--- src/rtl/bus_pkg.sv ---
// Shared types for the bus fabric: FSM states, access modes, channel limits.
// Latency: n/a (types and constants only).
// Backpressure: n/a.
package bus_pkg;

  localparam int MAX_NDEV = 8;
  localparam int CH_W     = $clog2(MAX_NDEV);

  typedef enum logic [1:0] {
    IDLE   = 2'd0,
    ACCESS = 2'd1,
    RESP   = 2'd2,
    ERR    = 2'd3
  } state_e;

  typedef enum logic [1:0] {
    BYTE = 2'd0,
    HALF = 2'd1,
    WORD = 2'd2
  } mode_e;

endpackage

--- src/rtl/bus_decode.sv ---
// Address window match with lowest-index priority; yields hit, channel and offset.
// Latency: purely combinational, zero cycles.
// Backpressure: none; the result is valid whenever addr is valid.
module bus_decode
  import bus_pkg::*;
#(
  parameter int                 NDEV  = 4,
  parameter logic [NDEV*32-1:0] BASES = {NDEV{32'h0}},
  parameter logic [NDEV*8-1:0]  MASKS = {NDEV{8'd12}}
) (
  input  logic [31:0]     addr,
  output logic            hit,
  output logic [CH_W-1:0] idx,
  output logic [31:0]     offset
);

  logic [31:0] base;
  logic [31:0] win;

  // Scan from the top index down so the lowest matching window is written last and wins.
  always_comb begin
    hit    = 1'b0;
    idx    = '0;
    offset = '0;
    base   = '0;
    win    = '0;
    for (int i = NDEV - 1; i >= 0; i--) begin
      base = BASES[i*32 +: 32];
      win  = 32'hFFFF_FFFF << MASKS[i*8 +: 8];
      if ((addr & win) == (base & win)) begin
        hit    = 1'b1;
        idx    = CH_W'(i);
        offset = addr - base;
      end
    end
  end

endmodule

--- src/rtl/bus_fabric.sv ---
// Single-master to NDEV-device bus bridge with window decode, ack timeout and error reporting.
// Latency: request in cycle N, device strobe in N+1, m_done no earlier than N+2.
// Backpressure: master holds its request until m_done; devices stall the access by withholding d_ack.
// Optional: define BUS_FABRIC_ERRLOG_EN to add err_addr / err_cnt error logging outputs.
module bus_fabric
  import bus_pkg::*;
#(
  parameter int                 NDEV    = 4,
  parameter int                 DW      = 32,
  parameter logic [NDEV*32-1:0] BASES   = {NDEV{32'h0}},
  parameter logic [NDEV*8-1:0]  MASKS   = {NDEV{8'd12}},
  parameter int                 TIMEOUT = 16
) (
  input  logic              clk,
  input  logic              rst,
  input  logic              m_r_en,
  input  logic              m_w_en,
  input  logic [31:0]       m_addr,
  input  logic [1:0]        m_mode,
  input  logic [DW-1:0]     m_w_data,
  output logic [DW-1:0]     m_r_data,
  output logic              m_done,
  output logic              m_busy,
  output logic [NDEV-1:0]   d_r_en,
  output logic [NDEV-1:0]   d_w_en,
  output logic [31:0]       d_addr,
  output logic [DW-1:0]     d_w_data,
  output logic [1:0]        d_mode,
  input  logic [NDEV*DW-1:0] d_r_data,
  input  logic [NDEV-1:0]   d_ack,
  output logic              m_err
`ifdef BUS_FABRIC_ERRLOG_EN
  ,
  output logic [31:0]       err_addr,
  output logic [7:0]        err_cnt
`endif
);

  state_e          state;
  state_e          state_nx;
  logic [NDEV-1:0] sel_oh;     // one-hot selected channel, all-zero when unmapped
  logic [NDEV-1:0] sel_nx;
  logic            is_wr;
  logic            pend_rd;    // read half of a simultaneous read+write, served after the write
  logic [7:0]      cnt;
  logic            req;
  logic            mapped;
  logic            ack_hit;
  logic [DW-1:0]   rd_sel;
  logic            dec_hit;
  logic [CH_W-1:0] dec_idx;
  logic [31:0]     dec_off;

  bus_decode #(
    .NDEV  (NDEV),
    .BASES (BASES),
    .MASKS (MASKS)
  ) u_decode (
    .addr   (m_addr),
    .hit    (dec_hit),
    .idx    (dec_idx),
    .offset (dec_off)
  );

  assign req     = m_r_en | m_w_en;
  assign mapped  = |sel_oh;
  assign ack_hit = |(d_ack & sel_oh);
  assign m_busy  = (state != IDLE);
  assign m_done  = (state == RESP) || (state == ERR);
  assign d_r_en  = (state == ACCESS && !is_wr) ? sel_oh : '0;
  assign d_w_en  = (state == ACCESS &&  is_wr) ? sel_oh : '0;

  // Turn the decoder index into a one-hot select and pick the selected channel's read data.
  always_comb begin
    sel_nx = '0;
    rd_sel = '0;
    for (int i = 0; i < NDEV; i++) begin
      sel_nx[i] = dec_hit && (dec_idx == CH_W'(i));
      if (sel_oh[i]) rd_sel = d_r_data[i*DW +: DW];
    end
  end

  // Next-state logic. An unmapped request spends one strobe-less ACCESS cycle before ERR,
  // so error completions keep the same two-cycle minimum latency as good ones.
  always_comb begin
    state_nx = state;
    case (state)
      IDLE:    if (req) state_nx = ACCESS;
      ACCESS: begin
        if (!mapped)                        state_nx = ERR;
        else if (ack_hit)                   state_nx = RESP;
        else if (cnt == 8'(TIMEOUT - 1))    state_nx = ERR;
      end
      RESP:    state_nx = pend_rd ? ACCESS : IDLE;
      ERR:     state_nx = IDLE;
      default: state_nx = IDLE;
    endcase
  end

  // State register plus the request/response datapath registers.
  always_ff @(posedge clk) begin
    if (rst) begin
      state    <= IDLE;
      sel_oh   <= '0;
      is_wr    <= 1'b0;
      pend_rd  <= 1'b0;
      cnt      <= '0;
      d_addr   <= '0;
      d_w_data <= '0;
      d_mode   <= '0;
      m_r_data <= '0;
      m_err    <= 1'b0;
    end else begin
      state <= state_nx;
      case (state)
        IDLE: begin
          if (req) begin
            sel_oh   <= sel_nx;
            d_addr   <= dec_off;
            d_w_data <= m_w_data;
            d_mode   <= m_mode;
            is_wr    <= m_w_en;
            pend_rd  <= m_w_en & m_r_en;
            cnt      <= '0;
          end
        end
        ACCESS: begin
          if (state_nx == RESP) begin
            if (!is_wr) m_r_data <= rd_sel;
            m_err <= 1'b0;
          end else if (state_nx == ERR) begin
            m_r_data <= '0;
            m_err    <= 1'b1;
            pend_rd  <= 1'b0;
          end else begin
            cnt <= cnt + 8'd1;
          end
        end
        RESP: begin
          if (pend_rd) begin
            is_wr   <= 1'b0;
            pend_rd <= 1'b0;
            cnt     <= '0;
          end
        end
        default: ;
      endcase
    end
  end

`ifdef BUS_FABRIC_ERRLOG_EN
  logic [31:0] req_addr;

  // Remember the faulting master address and count errors, saturating at 255.
  always_ff @(posedge clk) begin
    if (rst) begin
      req_addr <= '0;
      err_addr <= '0;
      err_cnt  <= '0;
    end else begin
      if (state == IDLE && req) req_addr <= m_addr;
      if (state == ACCESS && state_nx == ERR) begin
        err_addr <= req_addr;
        if (err_cnt != 8'hFF) err_cnt <= err_cnt + 8'd1;
      end
    end
  end
`endif

endmodule

--- config.mk ---
export PLATFORM = asap7
export DESIGN_NAME = bus_fabric
export DESIGN_NICKNAME = d
export VERILOG_FILES = /design/src/rtl/bus_pkg.sv /design/src/rtl/bus_decode.sv /design/src/rtl/bus_fabric.sv
export SDC_FILE = /design/constraint.sdc
export NUM_CORES = 1
export LEC_CHECK = 0
export BUFFER_PORTS_ARGS = -buffer_cell BUFx2_ASAP7_75t_R
export CORE_ASPECT_RATIO = 1.75
export CORE_MARGIN = 1
export CORE_UTILIZATION = 49
export CORNER = TC
export CTS_CLUSTER_SIZE = 28
export DETAILED_ROUTE_END_ITERATION = 16
export PLACE_DENSITY_LB_ADDON = 0.08
export SYNTH_ARGS = -nofsm -noshare
export SYNTH_HDL_FRONTEND = slang
export SYNTH_SLANG_ARGS = --single-unit
--- constraint.sdc ---
# times in ps, capacitances in fF
create_clock -name clk -period 630 [get_ports clk]
set_clock_uncertainty 20 [all_clocks]
set_input_delay 63 -clock clk [delete_from_list [all_inputs] [get_ports clk]]
set_output_delay 63 -clock clk [all_outputs]
set_load 1 [all_outputs]
==> results of run 1 <==
==> flip-flops by register name, indices dropped and copies added, names as in the netlist <==
register / count
d_w_data: 32
d_mode: 2
m_r_data: 32
sel_oh: 1
d_addr: 12
is_wr: 1
m_err: 1
pend_rd: 1
state: 2
cnt: 8
==> stage by stage <==
step	util [%]	instances	hold WS [ps]
finish	61.61	838	5.779
global route	61.61	838	3.870
CTS	61.61	838	4.062
detailed placement	60.14	822	48.27
global placement	60.14	822	48.03
floorplan	-	586	46.99
==> area by class of cell <==
cell class              count  area, sq um
inverters                 132        5.803
fillers                   744        50.46
multi-input cells         269        27.95
flip-flops and latches     92        26.83
clock buffers              15        1.837
clock inverters             1       0.1021
repair buffers            191        14.07
tie cells                  26        1.137
well taps                 112        3.266
==> cells in the final DEF, fill, tap and decap left out, types with 6 or more instances in the layout <==
| cell | n |
|---|---|
| OA211x2 | 39 |
| BUFx4 | 9 |
| OAI21x1 | 33 |
| OR5x1 | 33 |
| AO22x1 | 12 |
| NOR2x1 | 12 |
| DFFHQNx1 | 92 |
| NAND2x1 | 7 |
| INVx1 | 130 |
| AND2x2 | 18 |
| AO21x1 | 11 |
| OR2x2 | 35 |
| TIELOx1 | 26 |
| OR4x1 | 6 |
| BUFx2 | 186 |
| OR3x1 | 41 |
==> worst max path at each step <==
stage                               to  cells past startpoint
final                      m_r_data[1]                      7
after global routing       m_r_data[1]                      7
after CTS                  m_r_data[1]                      7
after detailed placement   m_r_data[5]                      7
after global placement     m_r_data[4]                      7
after floorplan           m_r_data[20]                      7
==> critical path: cells and delay by family, from the launching register on <==
family / cells / cell delay [ps]
compound gates: 2 / 37
buf+inv: 2 / 86
flops: 1 / 74
simple gates: 3 / 159
==> where the power goes <==
group          total, mW  switching (mW)  internal, mW
Clock              0.112          0.0578        0.0540
Combinational     0.0950          0.0506        0.0444
Sequential         0.197         0.00528         0.191
Total              0.403           0.114         0.290
==> per-layer routing <==
metal,vias up,share of wire [%],GRT usage [%]
M6,0,0,0
M7,-,0,0
M2,2644,33,17.27
M3,343,46,18.76
M4,113,15,5.997
M1,2117,-,-
M5,2,6.9,4.441
==> cell families after synthesis <==
kind of cell	share of synthesized area [%]
buffers and inverters	16.76
other	0.06642
AOI/OAI and AO/OA	19.02
DFF	40.74
and+or+nand+nor	23.42
==> impl_metrics.json, run 1 <==
{
  "portBuffers": 185,
  "drv_slew": 0,
  "r2r-end": "m_r_data[1]",
  "leakagePower_nw": 72.35,
  "hpwl_microns": 1056,
  "worstHoldPathType": "input port to register",
  "start_util_pct": 50.10,
  "die_w_microns": 10.76,
  "routed_via_density": 6.228,
  "postCtsHoldBufs": 0,
  "cts_resized": 0,
  "drt_wl_total_microns": 1450,
  "wl_m2_microns": 475,
  "grt_pass1_vias": 5387,
  "postCtsSetupRepairBufs": 0,
  "final_cell_area_sq_um": 80.99,
  "first_pass_iters": 3,
  "cp_max_fo": 35,
  "m4_length_microns": 211,
  "preCtsSetupSlack_ps": 248.2,
  "crit_start": "cnt[0]",
  "cp_cell_sequence": "OR4x2 > OR3x1 > AO21x1 > BUFx3 > NOR2x2 > BUFx6f > OAI21x1",
  "area_growth_pct": 22.98,
  "outcome": "complete, no violations",
  "min-delay-start": "m_w_en",
  "grt_pass1_wl_microns": 2299,
  "ir_drop_mv": 1.373,
  "row_count": 56,
  "die_h_microns": 17.34,
  "yosys-top-cells-area": "DFFHQNx1 (41%), INVx1 (8.6%), OA211x2 (6.9%)",
  "clock_latency_ps": 64,
  "cts_tree": "done",
  "seq_area_frac_synth_pct": 40.74,
  "cp_slowest_cell": "DFFHQNx1",
  "drcViolationCount": 0,
  "synth.distinct_cells": 29,
  "p_total_mw": 0.4035,
  "cap_violations": 0,
  "slew_headroom_pct": 19.51,
  "fp.dieArea_sq_um": 186.6,
  "gp_congestion": 0.5567,
  "cts_buffers": 9,
  "yosysMostFrequentCell": "INVx1",
  "rsz0062_at_grt": "no",
  "tns_ps": 0,
  "cp_data_required_time_ps": 670,
  "wl_m3_microns": 663,
  "min_to": "is_wr",
  "r2r_setup_slack_ps": 235,
  "synth_area_leader_cell": "DFFHQNx1",
  "cts_root_buf": "BUFx4",
  "yosys_warnings": 1,
  "drive_above_1_share_pct": 42.01,
  "setup_ws_ps": 235.0,
  "synth_cells": 561,
  "gr-total-overflow": 0,
  "startpoint_type": "register",
  "diodes": 0,
  "syn_area_sq_um": 65.86,
  "htree_levels": 3,
  "fin_crit_ps": 395.0,
  "end_kind": "register",
  "place_area_sq_um": 79.05,
  "worst_pin_slew_ps": 257.6,
  "critPathMaxStageDelay_ps": 74,
  "r2r_cells": 7,
  "core_area_sq_um": 131.5,
  "timing.fmax_mhz": 2532,
  "synth-seq-cells": 92,
  "criticalPathCategory": "register to register",
  "first_iter_violations": 120,
  "io_pins": 311,
  "p_per_area_nw_per_um2": 4981,
  "synth.avg_cell_area_sq_um": 0.1174,
  "crit_arrival_ps": 435,
  "grt_max_degree": 75,
  "wl_per_cell_microns": 1.730,
  "async_flop_share_pct": 0,
  "dr_total_vias": 5219,
  "path_clk_slew_ps": 27,
  "timing.final.crit_share_pct": 62.70,
  "drtAntennaViolNets": 0,
  "synth_commonest_cells": "INVx1 (130), DFFHQNx1 (92), BUFx2 (59), OR3x1 (41), OA211x2 (39)",
  "finalHoldViolCount": 0,
  "ys.flop_type": "DFFHQNx1",
  "cts.path.max_buffers": 2,
  "holdPathStages": 3,
  "r2r-start": "cnt[0]",
  "track_usage_pct": 9.426,
  "cts_sinks": 92,
  "finalNetCount": 923,
  "finalSetupViolations": 0,
  "synth_top_area_share_pct": 40.74
}
Power figures use the tool's default switching activity.
==> inputs of run 2 (changes only) <==
Settings changed: CORE_UTILIZATION 49 to 45.
Clock period 630 ps to 410 ps, I/O delays scaled along.
==> run 2 against run 1 <==
Die area rose by 7.5%. Design area up 5.5%. Clock power is 71% higher. Fmax grew 12%. First-iteration DRC count decreased by 15%. Power up 61%. Cell count increased by 7.0%. Count of clock-buffer cells in the layout is the same. Setup slack worse by 180 ps. Critical endpoint is now m_r_data[26].
==> impl_metrics.json, run 2 (synthesized netlist as in run 1, its figures left out) <==
{
  "diodes": 0,
  "htree_levels": 3,
  "preCtsSetupSlack_ps": 65.09,
  "crit_family": "simple AND/OR/NAND/NOR gates",
  "track_usage_pct": 8.997,
  "cap_violations": 0,
  "dr_total_vias": 5415,
  "fin_crit_ps": 351.2,
  "crit_buf_inv": 2,
  "worst_pin_slew_ps": 179.6,
  "mostFrequentLayoutCell": "BUFx2",
  "finalHoldViolCount": 0,
  "cts_buffers": 9,
  "r2r-end": "m_r_data[26]",
  "cts.path.max_buffers": 2,
  "routed_via_density": 6.037,
  "postCtsHoldBufs": 48,
  "final.fill_count": 801,
  "criticalPathCategory": "register to register",
  "seqCellArea_sq_um": 26.83,
  "first_pass_iters": 4,
  "cp_max_fo": 35,
  "outcome": "complete, no violations",
  "slew_headroom_pct": 43.86,
  "core_area_sq_um": 142.1,
  "cp_slowest_cell": "DFFHQNx1",
  "worstSetupPathDepth": 7,
  "io_pins": 311,
  "area_growth_pct": 29.78,
  "drcViolationCount": 0,
  "tns_ps": 0,
  "grt_max_degree": 74,
  "cts_sinks": 92,
  "wl_per_cell_microns": 1.690,
  "setup_ws_ps": 58.76,
  "r2r_cells": 7,
  "drtAntennaViolNets": 0,
  "finalNetCount": 978,
  "worstSetupEndpoint": "m_r_data[26]",
  "cts_resized": 0,
  "multi_input_area_sq_um": 27.95,
  "ir_drop_mv": 2.789,
  "drv_slew": 0,
  "cts_root_buf": "BUFx4",
  "grt_pass1_wl_microns": 2418,
  "finalSetupViolations": 0,
  "cp_data_required_time_ps": 449,
  "end_kind": "register",
  "first_iter_violations": 102,
  "grt_pass1_vias": 5492,
  "cp_cell_sequence": "OR4x2 > OR3x1 > AO21x1 > BUFx3 > NOR2x2 > BUFx6f > OAI21x1",
  "leakagePower_nw": 76.74,
  "postCtsSetupRepairBufs": 0,
  "cts_tree": "done",
  "portBuffers": 185,
  "r2r_setup_slack_ps": 59,
  "path_clk_slew_ps": 27,
  "worstHoldPathType": "input port to register",
  "fp.dieArea_sq_um": 200.6,
  "gr-total-overflow": 0,
  "die_h_microns": 18.00,
  "final_cell_mix": "BUFx2 (239), INVx1 (130), DFFHQNx1 (92)",
  "drive_above_1_share_pct": 46.09,
  "p_per_area_nw_per_um2": 7595,
  "crit_arrival_ps": 390,
  "row_count": 58,
  "timing.final.crit_share_pct": 85.67,
  "startpoint_type": "register",
  "gp_congestion": 0.5612,
  "critPathMaxStageDelay_ps": 72,
  "drt_wl_total_microns": 1516,
  "start_util_pct": 46.36,
  "clock_latency_ps": 64,
  "die_w_microns": 11.14,
  "crit_start": "cnt[0]",
  "hpwl_microns": 1109,
  "timing.fmax_mhz": 2847,
  "largestRegisters": "d_w_data x32, m_r_data x32, d_addr x12",
  "r2r-start": "cnt[0]",
  "rsz0062_at_grt": "no",
  "p_total_mw": 0.6492
}
-- run 2: cell types whose count changed in the layout (fill, tap and decap cells not counted), sizes merged --
cell and change:
BUF +55
-- run 2: metal layers --
metal	vias to the layer above	GRT usage (%)	routed length (microns)
M7	-	0	0
M6	0	0	0
M5	0	3.362	76
M4	96	5.153	192
M3	347	18.31	728
M2	2745	17.24	518
M1	2227	-	-
-- run 2: where the power goes --
group          leakage, nW  switching, mW  internal [mW]
clock                 2.99         0.0886          0.103
combinational         53.3         0.0799         0.0757
sequential            20.5        0.00817          0.294
total                 76.7          0.177          0.472
-- run 2: layout make-up --
| cell class | instances | area share [%] |
|---|---|---|
| Clock buffer | 15 | 2.542 |
| Clock inverter | 1 | 0.08530 |
| Inverter | 132 | 6.789 |
| Multi-Input combinational cell | 269 | 32.70 |
| Sequential cell | 92 | 31.39 |
| Tap cell | 116 | 3.958 |
| Tie cell | 26 | 1.331 |
| Timing Repair Buffer | 246 | 21.20 |
-- run 2: worst min path at each step --
| stage | from | endpoint | slack [ps] | cells past startpoint |
|---|---|---|---|---|
| finish | d_r_data[19] | m_r_data[19] | 3 | 5 |
| floorplan | m_w_en | is_wr | 30 | 2 |
| CTS | d_r_data[4] | m_r_data[4] | 0.2 | 5 |
| global placement | m_r_data[14] | m_r_data[14] | 48 | 2 |
| detailed placement | m_r_data[29] | m_r_data[29] | 48 | 2 |
| global route | m_w_data[5] | d_w_data[5] | 0.4 | 3 |
-- run 2: worst min-delay path, stage by stage --
cell and delay, ps:
BUFx2 15, BUFx2 17, INVx1 6, OR5x1 17
OAI21x1 7
-- run 2: through the flow --
stage | instances | instance area (sq um) | utilization (%) | hold slack (ps)
floorplan | 586 | 66.95 | - | 30.21
global placement | 829 | 79.43 | 55.91 | 47.91
detailed placement | 829 | 79.43 | 55.91 | 48.20
CTS | 893 | 85.18 | 59.95 | 0.1730
global route | 897 | 85.47 | 60.16 | 0.4399
finish | 897 | 85.47 | 60.16 | 2.717
